## config.mk

```make
export PLATFORM = ihp-sg13g2
export DESIGN_NAME = serial_receiver
export DESIGN_NICKNAME = d
export VERILOG_FILES = /design/src/rtl/serial_receiver.sv
export SDC_FILE = /design/constraint.sdc
export NUM_CORES = 1
export LEC_CHECK = 0
export ABC_AREA = 1
export BUFFER_PORTS_ARGS = -buffer_cell sg13g2_buf_2
export CORE_UTILIZATION = 57
export DETAILED_ROUTE_END_ITERATION = 8
export HOLD_SLACK_MARGIN = 0.03
export PLACE_DENSITY_LB_ADDON = 0.05
export SLEW_MARGIN = 10
export SYNTH_ARGS = -nofsm -noshare
export SYNTH_HDL_FRONTEND = slang
export SYNTH_SLANG_ARGS = --single-unit
```

## constraint.sdc

```tcl
create_clock -name clk -period 1.2 [get_ports clk]
set_input_delay 0.18 -clock clk [delete_from_list [all_inputs] [get_ports clk]]
set_output_delay 0.18 -clock clk [all_outputs]
set_load 0.1 [all_outputs]
```

## src/rtl/serial_receiver.sv

```systemverilog
// serial_receiver: recovers start + 8 data (LSB first) + stop frames
// from an idle-high serial line and presents each byte with a strobe.
//
// Ports:
//   clk        system clock, rising edge
//   rst        synchronous reset, active-high
//   serial_in  asynchronous serial line, idles high
//   data_out   last correctly framed byte, held until the next one
//   valid      one-cycle pulse, data_out has just been updated
//   busy       high whenever the receiver is not idle
//   frame_err  one-cycle pulse, stop bit was sampled low

module serial_receiver #(
  parameter int CLKS_PER_BIT = 16,
  parameter int DATA_BITS    = 8
) (
  input  logic                 clk,
  input  logic                 rst,
  input  logic                 serial_in,
  output logic [DATA_BITS-1:0] data_out,
  output logic                 valid,
  output logic                 busy,
  output logic                 frame_err
);

  localparam int CNT_W = $clog2(CLKS_PER_BIT);

  localparam logic [CNT_W-1:0] HALF_M1 =
    CNT_W'(CLKS_PER_BIT / 2 - 1);
  localparam logic [CNT_W-1:0] FULL_M1 =
    CNT_W'(CLKS_PER_BIT - 1);
  localparam logic [2:0] LAST_BIT =
    3'(DATA_BITS - 1);

  typedef enum logic [2:0] {
    IDLE,
    START,
    DATA,
    STOP,
    WAIT_HIGH
  } state_t;

  state_t               state_q, state_d;
  logic [CNT_W-1:0]     cnt_q, cnt_d;
  logic [2:0]           bit_q, bit_d;
  logic [DATA_BITS-1:0] shift_q, shift_d;
  logic [DATA_BITS-1:0] data_q, data_d;
  logic                 valid_q, valid_d;
  logic                 ferr_q, ferr_d;
  logic                 meta_q;
  logic                 rx_s_q;

  // Two-flop synchronizer; both stages reset to the idle level so a
  // reset never looks like a start bit.
  always_ff @(posedge clk) begin
    if (rst) begin
      meta_q <= 1'b1;
      rx_s_q <= 1'b1;
    end else begin
      meta_q <= serial_in;
      rx_s_q <= meta_q;
    end
  end

  always_ff @(posedge clk) begin
    if (rst) begin
      state_q <= IDLE;
      cnt_q   <= '0;
      bit_q   <= '0;
      shift_q <= '0;
      data_q  <= '0;
      valid_q <= 1'b0;
      ferr_q  <= 1'b0;
    end else begin
      state_q <= state_d;
      cnt_q   <= cnt_d;
      bit_q   <= bit_d;
      shift_q <= shift_d;
      data_q  <= data_d;
      valid_q <= valid_d;
      ferr_q  <= ferr_d;
    end
  end

  always_comb begin
    state_d = state_q;
    cnt_d   = cnt_q;
    bit_d   = bit_q;
    shift_d = shift_q;
    data_d  = data_q;
    valid_d = 1'b0;
    ferr_d  = 1'b0;

    unique case (state_q)
      IDLE: begin
        if (!rx_s_q) begin
          state_d = START;
          cnt_d   = '0;
        end
      end

      // Half a bit in: confirm the start bit, which also aligns
      // all later samples to bit centres.
      START: begin
        if (cnt_q == HALF_M1) begin
          cnt_d   = '0;
          bit_d   = '0;
          state_d = rx_s_q ? IDLE : DATA;
        end else begin
          cnt_d = cnt_q + CNT_W'(1);
        end
      end

      DATA: begin
        if (cnt_q == FULL_M1) begin
          cnt_d   = '0;
          shift_d = {rx_s_q, shift_q[DATA_BITS-1:1]};
          if (bit_q == LAST_BIT) begin
            state_d = STOP;
          end else begin
            bit_d = bit_q + 3'd1;
          end
        end else begin
          cnt_d = cnt_q + CNT_W'(1);
        end
      end

      STOP: begin
        if (cnt_q == FULL_M1) begin
          cnt_d = '0;
          if (rx_s_q) begin
            data_d  = shift_q;
            valid_d = 1'b1;
            state_d = IDLE;
          end else begin
            ferr_d  = 1'b1;
            state_d = WAIT_HIGH;
          end
        end else begin
          cnt_d = cnt_q + CNT_W'(1);
        end
      end

      // A held-low line (break) must not decode as repeated frames.
      WAIT_HIGH: begin
        if (rx_s_q) begin
          state_d = IDLE;
        end
      end

      default: begin
        state_d = IDLE;
      end
    endcase
  end

  assign data_out  = data_q;
  assign valid     = valid_q;
  assign frame_err = ferr_q;
  assign busy      = (state_q != IDLE);

endmodule
```

==> results.md, run 1 <==
- Placer Congestion: 0.462
- Initial antenna violation count: 0
- Initial Util: between 60% and 70%
- Crit path cell chain: inv_1 > nor3_2 > buf_1 > nand2_2 > buf_4 > o21ai_1 > a21oi_1
- Vias in the first global route: 1226
- Fraction of layout cells with a size suffix above 1: approximately a fifth
- Cells after synthesis: 156
- P per Cell Area: roughly 740 nW/um2
- DPL Wire Length: approximately 3200 um
- PortBufs: 13
- Clock tree sinks: 30
- Yosys reg bits: 30
- Hold Path Class: primary input to flop
- Largest net degree at the start of global routing: 9
- P_leak: just under 0.09 uW
- Routed via count: 1217
- H-tree Lvls: 3
- ANT nets after route: 0
- All-layer global routing usage: approximately 6%
- Crit path kind: flop to flop
- TritonCTS clock tree: done
- Max stage delay on crit path: between 0.2 and 0.25 ns
- Max-cap viol count: 0
- Metal3 wire length: roughly 1700 um
- Metal4 routed WL: roughly 220 um
- Hold path depth: 2
- Clk buf depth: 2
- Setup-failing EPs final: 0
- Cts-stage hold buffer count: 0
- Outcome: complete, no violations
- CP required: ~1.3 ns
- Synthesized cell area: about 2600 um2
- Metal2 WL: approximately 2300 um
- Die ar.: 10400 um2
- Yosys top cell by area: dfrbpq_1
- Worst slew margin: roughly nine tenths
- Congestion Overflow GR: 0
- Vias/cell: about 5.4
- Commonest cells after routing, fill and taps aside: tiehi (30), dfrbpq_1 (29), a21oi_1 (27)
- Post-route DRC violation count: 0
- Period utilization: between 90 and 100%
- Iter 0 DRT Violations: between 100 and 150
- Max-slew violations: 0
- Core box area: around 4300 um2
- Worst-Skew Late Latency: approximately 0.22 ns
- Crit. path cell count: 7
- CTS Root Cell: buf_2
- # Taps: 0
- Die width: approximately 100 um
- Row cnt: 17
- Top delay family on crit path: buffers and inverters
- Clock transition at path regs: 0.05 ns
- Die height: between 100 and 150 um
- CP startpoint kind: flop
- Routed WL per cell: approximately 19 um
- # diodes: 0
- Routed WL: roughly 4200 um
- Slew @ Worst Pin: between 0.2 and 0.25 ns
- Max-fanout violation count: 0
- CTS Buf Count: 9
- Sequential share of the synthesized area: between 50% and 60%
- Synth unique cells: 22
- Yosys warns: 1
- Fmax: just under 900 MHz
- Top Ports: 14
- Area share of the largest cell type after synthesis: around 58%
- # fillers: around 190
- Worst setup EP type: flop
- VDD IR max: approximately 6 mV
- Setup_tns: 0 ns
- Area contributors post-synth: dfrbpq_1 (58%), a21oi_1 (9.6%), o21ai_1 (6.7%)
- Clock Skews: roughly 0.0067 ns
- Syn-to-layout area delta: 22.4%
- Signal arrival time at the worst endpoint: about 1.2 ns
- Critical Path Fanout Max: 8
- Slowest CP cell: dfrbpq_2
- Final Hold Violating Endpoints: 0
- Pwr Total: ~2300 uW
- Critical path buffer and inverter count: 3
- FF-to-FF path depth: 7
- First-pass GRT wire length: a little under 7000 um
- Pre-antenna DRT Iters: 4
- Min Clock Period, post-route: roughly 1.1 ns
- RSZ-0062 raised after global routing: false
- Mean Syn Cell Area: 16.4 um2
- Commonest non-fill, non-tap cell in the layout: tiehi
- Nets: ~230
cells in the mapped netlist (all sizes together):
library cell,n
nand2b,3
nor4,1
nand3,12
nor2b,4
tiehi,1
a21oi,27
nor3,6
nor2,6
nand4,1
o21ai,19
buf,3
inv,22
dfrbpq,30
and2,1
nand3b,1
nand2,19
registers in the layout (all words and copies together) (netlist names), 3 cells and up:
signal    count
cnt_q         4
shift_q       8
data_out      8
bit_q         3
state_q       3
stage by stage:
stage,instances,util [%],hold WS (ns),area (um2),setup slack [ns]
after floorplan,185,-,0.233,2770,0.198
after global placement,205,69.0,0.261,2940,0.0704
after detailed placement,205,69.0,0.264,2940,0.0530
after CTS,216,71.1,0.0776,3030,0.0391
after global routing,224,73.4,0.0619,3130,0.00471
final,224,73.4,0.0902,3130,0.0670
cell families after synthesis:
kind of cell	count (synthesis)	share of synthesized area (%)
buf+inv	25	6.04
simple gates	54	19.8
other cells	1	0.284
flops	30	57.5
compound gates	46	16.3
layer usage:
| layer | track usage (%) | share of wire, % | up-vias |
|---|---|---|---|
| Metal1 | - | - | 646 |
| Metal3 | 8.63 | 40 | 41 |
| Metal2 | 16.6 | 54 | 528 |
| Metal5 | 0 | 0.26 | - |
| Metal4 | 0.187 | 5.2 | 2 |
area by class of cell:
| cell class | instances | area, um2 | area share [%] |
|---|---|---|---|
| Clock buffer | 9 | 81.6 | 2.61 |
| Clock inverter | 2 | 10.9 | 0.348 |
| Inverter | 22 | 125 | 4.00 |
| Multi-Input combinational cell | 100 | 927 | 29.7 |
| Sequential cell | 30 | 1470 | 47.1 |
| Tie cell | 30 | 218 | 6.96 |
| Timing Repair Buffer | 31 | 292 | 9.34 |
worst paths after layout:
path | to | from | slack (ns)
hold / removal | cnt_q[3]$_SDFFE_PP0P_ | rst | 0.09
setup / recovery | shift_q[0]$_SDFFE_PP0P_ | state_q[1]$_SDFFE_PP0P_ | 0.07
setup reg to reg | shift_q[0]$_SDFFE_PP0P_ | state_q[1]$_SDFFE_PP0P_ | 0.07
hold reg to reg | rx_s_q$_SDFF_PP1_ | meta_q$_SDFF_PP1_ | 0.27
timing repair:
| action | in CTS | in global routing |
|---|---|---|
| setup endpoints to repair | 0 | 14 |
| setup buffers | 0 | 8 |
| hold endpoints to repair | 0 | 0 |
| resized for setup | 0 | 5 |
where the power goes:
| group | switching [uW] | internal [uW] |
|---|---|---|
| sequential | 34.4 | 1420 |
| clock | 213 | 152 |
| combinational | 327 | 186 |
| total | 574 | 1750 |
Power figures use the tool's default switching activity.
==> run 2: changes to the inputs <==
RECOVER_POWER = 25   (was default)
==> results.md, run 2 (same netlist as run 1, synthesis figures left out) <==
- TritonCTS clock tree: done
- Clock tree sinks: 30 (unchanged)
- Placer Congestion: 0.462 (unchanged)
- Flop pwr share: 62.2% (about the same)
- Worst hold slack: 0.111 ns (+0.0212 ns)
- Post-route DRC violation count: 0 (unchanged)
- Clock Skews: 0.00703 ns (+0.000361 ns)
- Hold Path Class: primary input to flop
- All-layer global routing usage: 6.07% (unchanged)
- Commonest cells after routing, fill and taps aside: tiehi (30), dfrbpq_1 (29), a21oi_1 (27)
- Setup-failing EPs final: 0 (unchanged)
- Cell internal pwr: 1750 uW (about the same)
- H-tree Lvls: 3 (unchanged)
- Critical Path Fanout Max: 8 (unchanged)
- Clk pwr share: 15.8% (about the same)
- Core box area: 4260 um2 (unchanged)
- Fraction of layout cells with a size suffix above 1: 15.6% (-3.6 points)
- CTS Buf Count: 9 (unchanged)
- Crit path kind: flop to flop
- Largest net degree at the start of global routing: 9 (unchanged)
- RSZ-0062 raised after global routing: false
- Clock transition at path regs: 0.05 ns (about the same)
- Pwr Total: 2330 uW (+0.15%)
- Congestion Overflow GR: 0 (unchanged)
- Dpl cells: 205 (unchanged)
- DPL Wire Length: 3160 um (unchanged)
- PortBufs: 13 (unchanged)
- # Taps: 0 (unchanged)
- Max-slew violations: 0 (unchanged)
- Top Ports: 14 (unchanged)
- VDD IR max: 6.00 mV (-0.27%)
- Die ar.: 10400 um2 (unchanged)
- First-pass GRT wire length: 6950 um (unchanged)
- ANT nets after route: 0 (unchanged)
- Max-fanout violation count: 0 (unchanged)
- CTS Root Cell: buf_2
- Pre-antenna DRT Iters: 4 (unchanged)
- Syn-to-layout area delta: 21.8%
- Final Util: 73.1% (-0.34 points)
- P per Cell Area: 749 nW/um2 (+0.61%)
- Min Clock Period, post-route: 1.13 ns (-0.00285 ns)
- Signal arrival time at the worst endpoint: 1.23 ns (about the same)
- Sw Ratio: 24.8% (+0.14 points)
- Slew @ Worst Pin: 0.425 ns (+0.208 ns)
- Iter 0 DRT Violations: 166 (+16%)
- Worst setup EP type: flop
- Sw power: 578 uW (+0.71%)
- # fillers: 194 (+2.6%)
- Initial antenna violation count: 0 (unchanged)
- Routed WL per cell: 18.9 um (about the same)
- Vias/cell: 5.40 (-0.66%)
- Setup_tns: 0 ns (unchanged)
- Die height: 102 um (unchanged)
- Worst-Skew Late Latency: 0.23 ns (about the same)
- Routed via count: 1209 (-0.66%)
- Gate power share: 21.9% (about the same)
- CP required: 1.30 ns (about the same)
- Row cnt: 17 (unchanged)
- Clk buf depth: 2 (unchanged)
- Period utilization: 94.2% (-0.24 points)
- Max-cap viol count: 0 (unchanged)
- CP startpoint kind: flop
- Commonest non-fill, non-tap cell in the layout: tiehi
- Fmax: 885 MHz (+0.25%)
- # diodes: 0 (unchanged)
- Vias in the first global route: 1226 (unchanged)
- P_leak: 0.0867 uW (-0.34%)
- Routed WL: 4240 um (about the same)
- Final Hold Violating Endpoints: 0 (unchanged)
- Initial Util: 60.0% (unchanged)
- Nets: 227 (unchanged)
- Die width: 102 um (unchanged)
- Outcome: complete, no violations
- Worst slew margin: 83.0% (-8.3 points)
- Final Instance Count excl. Fillers: 224 (unchanged)
==> run 2: changes by cell type in the layout (fill, tap and decap cells not counted) <==
cell   delta
buf_1     +8
buf_2     -8
==> run 2: worst paths after layout <==
kind                            cells past startpoint                     from                       to  slack, ns
worst min-delay path                                2                      rst    cnt_q[3]$_SDFFE_PP0P_       0.11
worst max-delay path                                7  state_q[1]$_SDFFE_PP0P_  shift_q[0]$_SDFFE_PP0P_       0.07
worst min register to register                      1        meta_q$_SDFF_PP1_        rx_s_q$_SDFF_PP1_       0.27
worst max register to register                      7  state_q[1]$_SDFFE_PP0P_  shift_q[0]$_SDFFE_PP0P_       0.07
==> run 2: power by group through the flow <==
stage                     registers [uW]  logic, uW  clock network (uW)
after floorplan                     1460        359                   0
after global placement              1460        437                   0
after detailed placement            1470        449                   0
after CTS                           1450        452                 378
after global routing                1450        561                 424
final                               1450        511                 369
==> run 2: cell type report <==
cell class              instances  area (um2)  area share [%]
clock buffers                   9        81.6            2.62
clock inverters                 2        10.9           0.350
inverters                      22         125            4.02
multi-input cells             100         927            29.8
flip-flops and latches         30        1470            47.3
tie cells                      30         218            7.00
repair buffers                 31         278            8.92
==> run 2: timing repair <==
action                                  4_1_cts  5_1_grt
endpoints found under the setup margin        0       14
setup buffers                                 0        8
hold buffers                                  0        0
gates resized for setup                       0        5
==> run 2: through the flow <==
step / area, um2 / worst slack [ns]
after global routing: 3110 / 0.00471
after global placement: 2940 / 0.0704
after CTS: 3030 / 0.0391
final: 3110 / 0.0698
after floorplan: 2770 / 0.198
after detailed placement: 2940 / 0.0530
==> run 2: routing by layer <==
layer | vias to the layer above | wire (um) | track usage, %
Metal4 | 0 | 210 | 0.187
Metal5 | - | 0 | 0
Metal3 | 38 | 1730 | 8.63
Metal2 | 525 | 2300 | 16.6
Metal1 | 646 | - | -
==> run 2: worst max-delay path, cell delays in order, from the launching register on <==
cell and delay [ns]:
dfrbpq_2 0.22, inv_1 0.06, nor3_2 0.15, buf_1 0.13, nand2_2 0.12, buf_4 0.14, o21ai_1 0.11, a21oi_1 0.06
